--- config.mk ---
export PLATFORM = ihp-sg13g2
export DESIGN_NAME = multicycle_sequencer_flat
export DESIGN_NICKNAME = d
export VERILOG_FILES = /design/src/rtl/multicycle_sequencer_if.sv /design/src/rtl/multicycle_sequencer.sv /design/src/flat_wrapper.sv
export SDC_FILE = /design/constraint.sdc
export NUM_CORES = 1
export LEC_CHECK = 0
export BUFFER_PORTS_ARGS = -buffer_cell sg13g2_buf_2
export CAP_MARGIN = 20
export CORE_ASPECT_RATIO = 0.7
export CORE_MARGIN = 20
export CORE_UTILIZATION = 30
export CTS_CLUSTER_DIAMETER = 200
export CTS_CLUSTER_SIZE = 4
export DETAILED_ROUTE_END_ITERATION = 7
export PLACE_DENSITY = 0.52
export RECOVER_POWER = 25
export SLEW_MARGIN = 20
export SYNTH_ARGS = -nofsm -noshare
export SYNTH_HDL_FRONTEND = slang
export SYNTH_SLANG_ARGS = --single-unit
--- constraint.sdc ---
create_clock -name clk -period 1.7 [get_ports clk]
set_input_delay 0.17 -clock clk [delete_from_list [all_inputs] [get_ports clk]]
set_output_delay 0.17 -clock clk [all_outputs]
set_load 0.01 [all_outputs]
--- src/rtl/multicycle_sequencer_if.sv ---
// -----------------------------------------------------------------------------
// multicycle_sequencer_if
//
// Purpose:
//   Shared-memory-port handshake between the multi-cycle sequencer and the
//   single memory port of the RV32I datapath. One address mux select, one read
//   strobe, one write strobe and one completion flag from the memory side.
//
// Signals:
//   ifetch     sequencer -> memory  address mux select (1 = PC, FETCH only)
//   mem_read   sequencer -> memory  read strobe
//   mem_write  sequencer -> memory  write strobe
//   mem_ready  memory -> sequencer  current access completes this cycle
//
// Modports:
//   master  the sequencer (drives strobes, observes mem_ready)
//   slave   the memory port (observes strobes, drives mem_ready)
// -----------------------------------------------------------------------------
interface multicycle_sequencer_if;
  logic ifetch;
  logic mem_read;
  logic mem_write;
  logic mem_ready;

  modport master (
    output ifetch,
    output mem_read,
    output mem_write,
    input  mem_ready
  );

  modport slave (
    input  ifetch,
    input  mem_read,
    input  mem_write,
    output mem_ready
  );
endinterface

--- src/rtl/multicycle_sequencer.sv ---
// -----------------------------------------------------------------------------
// multicycle_sequencer
//
// Purpose:
//   Timing/enable FSM for a multi-cycle RV32I datapath. Each instruction walks
//   FETCH -> DECODE -> EXECUTE -> (MEMORY) -> (WRITEBACK). The combinational
//   controller beside this block still provides ALU op/source, access length
//   and sign; this block only decides *when* things happen.
//
// Parameters:
//   MEM_TIMEOUT  consecutive not-ready cycles in FETCH/MEMORY before HALT with
//                timeout=1 (2..255)
//   CNT_W        width of the wait counter; must hold MEM_TIMEOUT-1
//
// Ports:
//   clk          rising-edge clock
//   reset        synchronous active-high reset (highest priority)
//   run          start/continue fetching; sampled only in IDLE and at retire
//   opcode       IR[6:0], stable from DECODE through retire
//   take_branch  branch decision, meaningful in EXECUTE
//   bus          memory-port handshake (ifetch, mem_read, mem_write, mem_ready)
//   ir_write     load IR (Mealy: FETCH and mem_ready)
//   pc_write     update PC this cycle (Mealy in MEMORY for stores)
//   pc_sel       PC source: 0 = PC+4, 1 = target
//   reg_write    register-file write enable (WRITEBACK only)
//   state        current state encoding
//   illegal      sticky: unsupported opcode seen in DECODE
//   timeout      sticky: memory did not answer within MEM_TIMEOUT cycles
//   instr_count  retired-instruction counter (wraps)
// -----------------------------------------------------------------------------
module multicycle_sequencer #(
  parameter int unsigned MEM_TIMEOUT = 16,
  parameter int unsigned CNT_W       = 8
) (
  input  logic                          clk,
  input  logic                          reset,
  input  logic                          run,
  input  logic [6:0]                    opcode,
  input  logic                          take_branch,
  multicycle_sequencer_if.master        bus,
  output logic                          ir_write,
  output logic                          pc_write,
  output logic                          pc_sel,
  output logic                          reg_write,
  output logic [2:0]                    state,
  output logic                          illegal,
  output logic                          timeout,
  output logic [31:0]                   instr_count
);

  // State encodings are externally visible on the state port.
  localparam logic [2:0] S_IDLE      = 3'd0;
  localparam logic [2:0] S_FETCH     = 3'd1;
  localparam logic [2:0] S_DECODE    = 3'd2;
  localparam logic [2:0] S_EXECUTE   = 3'd3;
  localparam logic [2:0] S_MEMORY    = 3'd4;
  localparam logic [2:0] S_WRITEBACK = 3'd5;
  localparam logic [2:0] S_HALT      = 3'd6;

  // Instruction classes latched in DECODE.
  localparam logic [3:0] CLS_R      = 4'd0;
  localparam logic [3:0] CLS_I      = 4'd1;
  localparam logic [3:0] CLS_LOAD   = 4'd2;
  localparam logic [3:0] CLS_STORE  = 4'd3;
  localparam logic [3:0] CLS_BRANCH = 4'd4;
  localparam logic [3:0] CLS_LUI    = 4'd5;
  localparam logic [3:0] CLS_AUIPC  = 4'd6;
  localparam logic [3:0] CLS_JAL    = 4'd7;
  localparam logic [3:0] CLS_JALR   = 4'd8;

  // Last count value before a not-ready cycle turns into a timeout.
  localparam logic [CNT_W-1:0] CNT_LAST = CNT_W'(MEM_TIMEOUT - 1);
  localparam logic [CNT_W-1:0] CNT_ZERO = {CNT_W{1'b0}};

  // Returns {legal, class} for an RV32I major opcode.
  function automatic logic [4:0] decode_op(input logic [6:0] op);
    logic [4:0] res;
    case (op)
      7'b0110011: res = {1'b1, CLS_R};
      7'b0010011: res = {1'b1, CLS_I};
      7'b0000011: res = {1'b1, CLS_LOAD};
      7'b0100011: res = {1'b1, CLS_STORE};
      7'b1100011: res = {1'b1, CLS_BRANCH};
      7'b0110111: res = {1'b1, CLS_LUI};
      7'b0010111: res = {1'b1, CLS_AUIPC};
      7'b1101111: res = {1'b1, CLS_JAL};
      7'b1100111: res = {1'b1, CLS_JALR};
      default:    res = {1'b0, CLS_R};
    endcase
    return res;
  endfunction

  logic [2:0]       state_q, state_d;
  logic [3:0]       cls_q, cls_d;
  logic [CNT_W-1:0] cnt_q, cnt_d;
  logic             illegal_q, illegal_d;
  logic             timeout_q, timeout_d;
  logic [31:0]      instr_count_q, instr_count_d;

  logic             retire_s;
  logic [4:0]       dec_s;
  logic             ifetch_s;
  logic             mem_read_s;
  logic             mem_write_s;

  assign dec_s = decode_op(opcode);

  // Next-state, strobe and bookkeeping logic for the whole FSM.
  always_comb begin
    state_d     = state_q;
    cls_d       = cls_q;
    cnt_d       = cnt_q;
    illegal_d   = illegal_q;
    timeout_d   = timeout_q;
    retire_s    = 1'b0;
    ifetch_s    = 1'b0;
    mem_read_s  = 1'b0;
    mem_write_s = 1'b0;
    ir_write    = 1'b0;
    pc_write    = 1'b0;
    pc_sel      = 1'b0;
    reg_write   = 1'b0;

    case (state_q)
      S_IDLE: begin
        if (run) begin
          state_d = S_FETCH;
          cnt_d   = CNT_ZERO;
        end else begin
          state_d = S_IDLE;
        end
      end

      S_FETCH: begin
        ifetch_s   = 1'b1;
        mem_read_s = 1'b1;
        // A ready on the final allowed cycle still completes the fetch.
        if (bus.mem_ready) begin
          ir_write = 1'b1;
          state_d  = S_DECODE;
        end else if (cnt_q == CNT_LAST) begin
          timeout_d = 1'b1;
          state_d   = S_HALT;
        end else begin
          cnt_d = cnt_q + {{(CNT_W-1){1'b0}}, 1'b1};
        end
      end

      S_DECODE: begin
        if (dec_s[4]) begin
          cls_d   = dec_s[3:0];
          state_d = S_EXECUTE;
        end else begin
          illegal_d = 1'b1;
          state_d   = S_HALT;
        end
      end

      S_EXECUTE: begin
        case (cls_q)
          CLS_BRANCH: begin
            pc_write = 1'b1;
            pc_sel   = take_branch;
            retire_s = 1'b1;
          end
          CLS_LOAD, CLS_STORE: begin
            state_d = S_MEMORY;
            cnt_d   = CNT_ZERO;
          end
          default: begin
            state_d = S_WRITEBACK;
          end
        endcase
      end

      S_MEMORY: begin
        if (cls_q == CLS_LOAD) begin
          mem_read_s = 1'b1;
        end else begin
          mem_write_s = 1'b1;
        end
        if (bus.mem_ready) begin
          if (cls_q == CLS_LOAD) begin
            state_d = S_WRITEBACK;
          end else begin
            // Store completes here: no writeback cycle needed.
            pc_write = 1'b1;
            retire_s = 1'b1;
          end
        end else if (cnt_q == CNT_LAST) begin
          timeout_d = 1'b1;
          state_d   = S_HALT;
        end else begin
          cnt_d = cnt_q + {{(CNT_W-1){1'b0}}, 1'b1};
        end
      end

      S_WRITEBACK: begin
        reg_write = 1'b1;
        pc_write  = 1'b1;
        pc_sel    = (cls_q == CLS_JAL) || (cls_q == CLS_JALR);
        retire_s  = 1'b1;
      end

      S_HALT: begin
        state_d = S_HALT;
      end

      default: begin
        // Encoding 7 is never entered; fall back to a clean start.
        state_d = S_IDLE;
      end
    endcase

    // Retire is the only point besides IDLE where run is sampled.
    if (retire_s) begin
      instr_count_d = instr_count_q + 32'd1;
      cnt_d         = CNT_ZERO;
      if (run) begin
        state_d = S_FETCH;
      end else begin
        state_d = S_IDLE;
      end
    end else begin
      instr_count_d = instr_count_q;
    end
  end

  // State and bookkeeping registers with synchronous reset.
  always_ff @(posedge clk) begin
    if (reset) begin
      state_q       <= S_IDLE;
      cls_q         <= CLS_R;
      cnt_q         <= CNT_ZERO;
      illegal_q     <= 1'b0;
      timeout_q     <= 1'b0;
      instr_count_q <= 32'd0;
    end else begin
      state_q       <= state_d;
      cls_q         <= cls_d;
      cnt_q         <= cnt_d;
      illegal_q     <= illegal_d;
      timeout_q     <= timeout_d;
      instr_count_q <= instr_count_d;
    end
  end

  assign bus.ifetch    = ifetch_s;
  assign bus.mem_read  = mem_read_s;
  assign bus.mem_write = mem_write_s;
  assign state         = state_q;
  assign illegal       = illegal_q;
  assign timeout       = timeout_q;
  assign instr_count   = instr_count_q;

endmodule

--- src/flat_wrapper.sv ---
// flat-port wrapper written by rule: the top's interface ports become plain ports
module multicycle_sequencer_flat 
#(
  parameter int unsigned MEM_TIMEOUT = 16,
  parameter int unsigned CNT_W       = 8
)
  (clk, reset, run, opcode, take_branch, ir_write, pc_write, pc_sel, reg_write, state, illegal, timeout, instr_count, bus_ifetch, bus_mem_read, bus_mem_write, bus_mem_ready);
  multicycle_sequencer_if bus_i ();
  input  logic clk;
  input  logic reset;
  input  logic run;
  input  logic [6:0] opcode;
  input  logic take_branch;
  output logic ir_write;
  output logic pc_write;
  output logic pc_sel;
  output logic reg_write;
  output logic [2:0] state;
  output logic illegal;
  output logic timeout;
  output logic [31:0] instr_count;
  output wire logic [$bits(bus_i.ifetch)-1:0] bus_ifetch;
  output wire logic [$bits(bus_i.mem_read)-1:0] bus_mem_read;
  output wire logic [$bits(bus_i.mem_write)-1:0] bus_mem_write;
  input wire logic [$bits(bus_i.mem_ready)-1:0] bus_mem_ready;
  assign bus_ifetch = bus_i.ifetch;
  assign bus_mem_read = bus_i.mem_read;
  assign bus_mem_write = bus_i.mem_write;
  assign bus_i.mem_ready = bus_mem_ready;
  multicycle_sequencer #(.MEM_TIMEOUT(MEM_TIMEOUT), .CNT_W(CNT_W)) u_core (.clk(clk), .reset(reset), .run(run), .opcode(opcode), .take_branch(take_branch), .bus(bus_i), .ir_write(ir_write), .pc_write(pc_write), .pc_sel(pc_sel), .reg_write(reg_write), .state(state), .illegal(illegal), .timeout(timeout), .instr_count(instr_count));
endmodule
== Word level (Yosys, flattened, before mapping) ==
Index checks and enable logic that the tools add are counted.
W data, S select, Z words.

* Latch bits: 0
* Input bits: 12
* Memories kept: 0
* Output and inout bits: 44
* Memory bits (read-only): 0
* Bits in writable memories: 0
* Word-level logic and storage cells: 77
* Register bits after elaboration: 49

* $add $sub $neg: 2
* Equality and inequality tests: 28
* $mul: 0
* Bitwise gates (word level): 2
* Mux-type cells: 28
* Reduce and logical (&&, ||, !) cells: 11
* Order comparisons: 0
* Divide/modulo/power cells: 0
* Shift operators: 0

{| class="wikitable"
|+ Operators with widths
! kind !! count
|-
| $pmux W5 S9 || 1
|-
| $add A32 B1 Y32 const B || 1
|-
| $mux W8 || 4
|-
| $pmux W8 S3 || 1
|-
| $eq A7 B6 Y1 const B || 3
|-
| $eq A7 B7 Y1 const B || 3
|-
| $pmux W3 S7 || 1
|-
| $mux W3 || 6
|-
| $eq A7 B5 Y1 const B || 2
|-
| $mux W1 || 11
|-
| $ne A2 B2 Y1 const B || 5
|-
| $eq A3 B3 Y1 const B || 3
|-
| $add A8 B1 Y8 const B || 1
|-
| $eq A4 B2 Y1 const B || 2
|-
| $eq A4 B3 Y1 const B || 2
|-
| $eq A8 B4 Y1 const B || 1
|-
| $eq A7 B2 Y1 const B || 1
|-
| $eq A3 B2 Y1 const B || 2
|-
| $pmux W3 S2 || 1
|-
| $reduce_and A3 Y1 || 2
|-
| $reduce_or A2 Y1 || 3
|-
| $reduce_and A5 Y1 || 1
|-
| $eq A4 B4 Y1 const B || 1
|-
| $ne A4 B3 Y1 const B || 1
|-
| 9 further kinds || 12
|}

== Logic depth before layout (Yosys ltp) ==
Gate-level depths: netlist (run 1).

* Depth in word-level cells: 6
* Gate-level depth with buffers: 8
* Mapped depth without buffers: 5

== Worst setup path after synthesis (run 1) ==
OpenSTA, ideal clock, no wires.

* Path kind: reg2reg
* Start point: register u_core.cls_q[2]
* End point: register u_core.instr_count_q[13], in the netlist u_core.instr_count[13]
* Setup time: 0.118 ns
* Arrival: 1.159 ns
* Period minus slack after synthesis: 1.277 ns
* Data required time: 1.582 ns
* Buffers on the path: 2
* Cell stages (with the launch flop): 8
* Path slack: 0.423 ns
* Cell sequence: dfrbpq_1 nor2b_1 nand4_1 a221oi_1 buf_2 buf_8 nand4_1 mux2_1

* Cells in the longest elaborated chain, start to end: 4
* Elaborated cells on any way between the ends: 6
* Those cells by class: eq/ne (2); mux (4)

{| class="wikitable"
|+ RTL lines
! item !! RTL line !! source
|-
| start: declaration || multicycle_sequencer.sv:94 || <nowiki>logic [3:0] cls_q, cls_d;</nowiki>
|-
| start signal: assignment || multicycle_sequencer.sv:240 || <nowiki>cls_q <= cls_d;</nowiki>
|-
| $eq A4 B2 Y1 || multicycle_sequencer.sv:183 || <nowiki>if (cls_q == CLS_LOAD) begin</nowiki>
|-
| $mux W1 || multicycle_sequencer.sv:183 ||
|-
| $mux W1 || multicycle_sequencer.sv:182 || <nowiki>if (bus.mem_ready) begin</nowiki>
|-
| $pmux W1 S3 (*) || multicycle_sequencer.sv:124 || <nowiki>case (state_q)</nowiki>
|-
| end signal: assignment || multicycle_sequencer.sv:244 || <nowiki>instr_count_q <= instr_count_d;</nowiki>
|-
| end: declaration || multicycle_sequencer.sv:98 || <nowiki>logic [31:0] instr_count_q, instr_count_d;</nowiki>
|}

Mark *: on every way between the ends. The rest lies on a longest branch, timed or not.
A chain may end at the register's enable or synchronous reset.

== Worst setup path after layout (run 1) ==
* Start point: register u_core.instr_count_q[12], in the netlist u_core.instr_count[12]
* End point: register u_core.instr_count_q[27], in the netlist u_core.instr_count[27]

* Cells in the longest elaborated chain, start to end: 1

{| class="wikitable"
|+ RTL lines
! item !! RTL line !! source
|-
| $add A32 B1 Y32 || multicycle_sequencer.sv:217 || <nowiki>instr_count_d = instr_count_q + 32'd1;</nowiki>
|}

Every way passes these cells.

==> reports/summary.txt, run 1 <==
Resize count post-CTS: 0
Metal2 Use GR: 0.114
Core ar.: 0.0178 mm2
clk root buf: buf_8
worst flop-to-flop path endpoint: u_core.instr_count[27]
crit path setup slack, layout: 0.213 ns
Num CTS Buffers: 9
global-route wire length before repair: 18,200 um
Die Wd: 203 um
total routed wirelength: 11,100 um
Yosys cell types: 31
clock-pin slew on the worst setup and hold paths: 0.03 ns
Reg2Reg Depth: 6
Critical-path top delay cell: nor4_2
share of cells above drive strength 1: 0.0945
H-Tree Depth: 3
number of synthesized register bits: 49
total die area: 0.0313 mm2
P per Cell Area: 430 mW/mm2
CTS tree: built
R2R Setup Slk: 0.21 ns
sequential area share after synthesis: 0.429
Non-Filler Instances: 508
vias: 2,869
relative slew slack: 0.860
Yosys warnings: 1
Post-Syn Instances: 380
most common cell after layout, fill and taps aside: nor2_1
cts hold-fix bufs: 0
1st-pass router iterations: 4
Fin Hold WS: 0.176 ns
minimum clock period: 1.49 ns
Least-Margin Pin Slew: 0.350 ns
Cell Area, Placed: 0.00649 mm2
dpl ws: 0.200 ns
Period Utilization, post-route: 0.875
vias in the first global route: 2,977
Pleak: 710 nW
post-route ant nets: 0
Final Util: 0.376
worst-path maximum fanout: 7
Top delay family on crit path: simple AND/OR/NAND/NOR gates
WL/cell: 21.8 um
Syn-to-layout area delta: 19.8%
fin nets: 515
status: completed
FF-to-FF Start: u_core.instr_count[12]
post-detail-place hpwl: 8860 um
clock latency on the worst-skew pair: 0.18 ns
crit-path cells: nand4_1 -> or2_1 -> nor4_2 -> buf_1 -> nand3_1 -> mux2_1
number of stages on the worst setup path: 6
Worst Setup EP: u_core.instr_count[27]
Top Usage Layer GRT: Metal2
Fin. Hold Viols: 0
Critical Path RT: 1.76 ns
fmax: 0.672 GHz
Initial Util: 0.313
Final Max Slew Viols: 0
n_taps: 0
Final Skew: 0.00315 ns
commonest non-fill, non-tap cells in the layout: 50 x nor2_1, 49 x dfrbpq_1, 49 x tiehi
Inst Count DP: 492
clk sinks: 49
Worst Path Buf+Inv: 1
Critical Path Start: u_core.instr_count[12]
GPL Wtd Cong: 0.495
Initial DRC Count: 117
Setup Viol. Count Final: 0
Hold Path Class: input pin to register
Pwr Total: 2.88 mW
Core Rows: 29
clock buffer depth: 2
die height: 154 um
Arr. time, crit path: 1.55 ns
GRT Util Overall: 0.0493
Setup crit end kind: register
largest net degree at the start of global routing: 9
io pins: 56
unrepaired setup endpoints after global routing: false
setup TNS: 0 ns
Congestion Overflow GR: 0
input/output buffers: 55
n_diodes: 0
Remaining DRCs: 0
routing usage on Metal4: 0
Syn Std Cell Area: 0.00559 mm2
max-fanout violation count: 0
Crit Path Category: register to register
DR vias/cell: 5.65
Setup Fix Bufs, Post-CTS: 0
IR drop worst, VDD: 6390 uV
GR Layer Usage Metal3: 0.0866
post-route cell area: 0.00670 mm2
largest stage delay on the critical path: 0.34 ns
initial antenna violation count: 0
Max-Cap Viols: 0
Critical Path Source Type: register
Mean Syn Cell Area: 14.7 um2
-- synthesized netlist by cell type --
library cell	n	share of area
a221oi_1	7	0.018
buf_1	14	0.018
mux2_1	18	0.058
and2_1	7	0.011
tiehi	1	0.0013
xnor2_1	5	0.013
or3_1	2	0.0045
nor4_2	1	0.0039
nor2b_1	23	0.037
dfrbpq_1	49	0.43
xor2_1	2	0.0052
and4_1	1	0.0026
a21oi_1	31	0.050
nand2b_1	3	0.0049
or4_1	2	0.0052
nor3_1	14	0.023
o21ai_1	9	0.015
buf_8	1	0.0042
nand3b_1	4	0.0091
buf_2	6	0.0097
buf_4	1	0.0026
and3_1	1	0.0023
nand4_1	17	0.033
nand2_1	12	0.016
a21o_1	22	0.050
inv_1	30	0.029
or2_1	4	0.0065
nor4_1	5	0.0097
a22oi_1	2	0.0039
nor2_1	50	0.065
nand3_1	36	0.058
-- cell families after synthesis --
| logic type | count (synthesis) | share of synthesized area |
|---|---|---|
| AO/OA/AOI/OAI | 71 | 0.137 |
| flip-flops | 49 | 0.429 |
| XOR/XNOR | 7 | 0.0182 |
| buffers and inverters | 52 | 0.0639 |
| other | 1 | 0.00130 |
| multiplexers | 18 | 0.0584 |
| AND/OR/NAND/NOR | 182 | 0.292 |
-- sequential cells by signal, indices dropped and copies added (netlist names) --
name and count:
u_core.state 3, u_core.illegal 1, u_core.timeout 1, u_core.cls_q 4, u_core.instr_count 32, u_core.cnt_q 8
-- layout make-up --
cell class                      instances  area [um2]
Clock buffer                            9         212
Clock inverter                          7        38.1
Fill cell                            1197       11100
Inverter                               30         163
Multi-Input combinational cell        278        2830
Sequential cell                        49        2400
Tie cell                               49         356
Timing Repair Buffer                   86         704
-- report_power, final --
group	internal, mW	switching (mW)
Combinational	0.182	0.316
Clock	0.402	0.310
Sequential	1.63	0.0377
-- layer usage --
layer	routed length, um	share of wire	vias up
Metal1	-	-	1565
Metal2	5530	0.50	1273
Metal3	5410	0.49	27
Metal4	114	0.010	4
Metal5	19	0.0017	-
-- worst min-delay path by stage --
stage / start / end / slack, ns / cells past startpoint
after floorplan: u_core.timeout / u_core.timeout / 0.29 / 2
after global placement: u_core.timeout / u_core.timeout / 0.28 / 2
after detailed placement: u_core.timeout / u_core.timeout / 0.28 / 2
after CTS: reset / u_core.instr_count[7] / 0.17 / 2
after global routing: reset / u_core.instr_count[7] / 0.18 / 2
final: reset / u_core.instr_count[7] / 0.18 / 2
Power figures use the tool's default switching activity.
==> run 2: changes to the inputs <==
--- a/config.mk
+++ b/config.mk
@@ -13,8 +13,9 @@
 export CTS_CLUSTER_DIAMETER = 200
 export CTS_CLUSTER_SIZE = 4
 export DETAILED_ROUTE_END_ITERATION = 7
+export HOLD_SLACK_MARGIN = 0.05
 export PLACE_DENSITY = 0.52
-export RECOVER_POWER = 25
+export RECOVER_POWER = 100
 export SLEW_MARGIN = 20
 export SYNTH_ARGS = -nofsm -noshare
 export SYNTH_HDL_FRONTEND = slang
==> run 2 against run 1 <==
Largest power group unchanged. Clock skew hardly changed. Sequential power about the same. Design area fell by 0.60%. Clock power about the same. Combinational power down 3%. First-iteration DRC count shrank 18%. Total power decreased by 0.55%. Via count is 0.35% lower. Largest cell class unchanged. Global-route usage did not move. Register-to-register slack worse by 0.02 ns. Worst hold slack better by 0.00064 ns. Critical endpoint is now u_core.instr_count[8].
==> reports/summary.txt, run 2 (synthesized netlist as in run 1, its figures left out) <==
clk root buf: buf_8
Critical Path Source Type: register
Fin. Hold Viols: 0
crit-path cells: nor2b_1 -> nand4_1 -> a221oi_1 -> buf_4 -> buf_1 -> buf_2 -> nand3_1 -> a21oi_1
WL/cell: 21.8 um
P per Cell Area: 430 mW/mm2
Initial Util: 0.313
Metal3 WL post-DR: 5430 um
vias: 2,859
global-route wire length before repair: 18,200 um
number of flip-flops in the largest register: 32
minimum clock period: 1.51 ns
n_diodes: 0
post-detail-place hpwl: 8860 um
Sw Share: 0.231
Initial DRC Count: 96
sw power: 0.662 mW
Top delay family on crit path: buffers and inverters
Die Wd: 203 um
share of cells above drive strength 1: 0.0512
input/output buffers: 55
Critical Path RT: 1.75 ns
commonest non-fill, non-tap cells in the layout: 70 x buf_1, 50 x nor2_1, 49 x dfrbpq_1, 49 x tiehi, 37 x inv_1
Max-Cap Viols: 0
relative slew slack: 0.860
io pins: 56
CTS tree: built
largest stage delay on the critical path: 0.24 ns
H-Tree Depth: 3
Core ar.: 0.0178 mm2
DR WL Metal4: 97 um
Final Max Slew Viols: 0
GRT Util Overall: 0.0493
Setup Fix Bufs, Post-CTS: 0
Least-Margin Pin Slew: 0.351 ns
routed length on Metal2: 5530 um
fin nets: 515
most common cell after layout, fill and taps aside: buf_1
largest net degree at the start of global routing: 9
Final Skew: 0.00338 ns
n_taps: 0
Core Rows: 29
fmax: 0.664 GHz
total routed wirelength: 11,100 um
max-fanout violation count: 0
Crit Path Category: register to register
Clk network pwr share: 0.249
Resize count post-CTS: 0
DR vias/cell: 5.63
total die area: 0.0313 mm2
Arr. time, crit path: 1.56 ns
Remaining DRCs: 0
unrepaired setup endpoints after global routing: false
Cell Area, Placed: 0.00649 mm2
setup TNS: 0 ns
Comb pwr share: 0.168
Period Utilization, post-route: 0.886
clock latency on the worst-skew pair: 0.18 ns
IR drop worst, VDD: 6390 uV
post-route ant nets: 0
clock-pin slew on the worst setup and hold paths: 0.03 ns
status: completed
GPL Wtd Cong: 0.495
Setup Viol. Count Final: 0
worst-path maximum fanout: 8
Critical-path top delay cell: dfrbpq_1
clock buffer depth: 2
Pleak: 710 nW
die height: 154 um
initial antenna violation count: 0
vias in the first global route: 2,977
Syn-to-layout area delta: 19.1%
Num CTS Buffers: 9
Setup crit end kind: register
cts hold-fix bufs: 0
Power Internal: 2.20 mW
1st-pass router iterations: 4
Congestion Overflow GR: 0
clk sinks: 49
Hold Path Class: input pin to register
post-route cell area: 0.00666 mm2
sequential power share: 0.583
Worst Path Buf+Inv: 3
==> run 2: cell types whose count changed in the layout (fill, tap and decap cells not counted) <==
cell   previous run  this run
buf_1            48        70
buf_2            36        14
==> run 2: routing by layer <==
metal	vias up	part of all wire	global-route usage
Metal5	-	0	0
Metal4	0	0.0088	0
Metal3	17	0.49	0.0866
Metal2	1278	0.50	0.114
Metal1	1564	-	-
==> run 2: path summary, 6_finish.rpt <==
check / slack (ns) / from / depth (start not counted) / endpoint
min: 0.18 / reset / 2 / u_core.instr_count[7]
min reg2reg: 0.28 / u_core.timeout / 2 / u_core.timeout
max: 0.19 / u_core.cls_q[2] / 8 / u_core.instr_count[8]
max reg2reg: 0.19 / u_core.cls_q[2] / 8 / u_core.instr_count[8]
==> run 2: worst reg2reg max path, stage by stage (launching register included) <==
cell      delay [ns]
dfrbpq_1        0.24
nor2b_1         0.13
nand4_1         0.15
a221oi_1        0.18
buf_4           0.16
buf_1           0.17
buf_2           0.17
nand3_1         0.09
a21oi_1         0.09
==> run 2: area by class of cell <==
| class | count | area, um2 |
|---|---|---|
| clock buffers | 9 | 212 |
| clock inverters | 7 | 38.1 |
| fillers | 1205 | 11200 |
| inverters | 30 | 163 |
| multi-input cells | 278 | 2830 |
| flip-flops and latches | 49 | 2400 |
| tie cells | 49 | 356 |
| repair buffers | 86 | 664 |
==> run 2: power by group through the flow <==
stage	clock [mW]	combinational, mW	sequential (mW)
CTS	0.742	0.499	1.67
global placement	0	0.498	1.68
detailed placement	0	0.497	1.69
floorplan	0	0.336	1.67
global route	0.792	0.537	1.68
finish	0.713	0.482	1.67
==> run 2: metrics by stage <==
step / utilization / hold WS (ns) / setup WS (ns) / total power [mW] / instances
after global routing: 0.373 / 0.176 / 0.0406 / 3.01 / 508
after global placement: 0.364 / 0.279 / 0.234 / 2.18 / 492
final: 0.373 / 0.177 / 0.195 / 2.87 / 508
after CTS: 0.378 / 0.172 / 0.186 / 2.91 / 508
after floorplan: - / 0.287 / 0.423 / 2.01 / 428
after detailed placement: 0.364 / 0.279 / 0.200 / 2.18 / 492
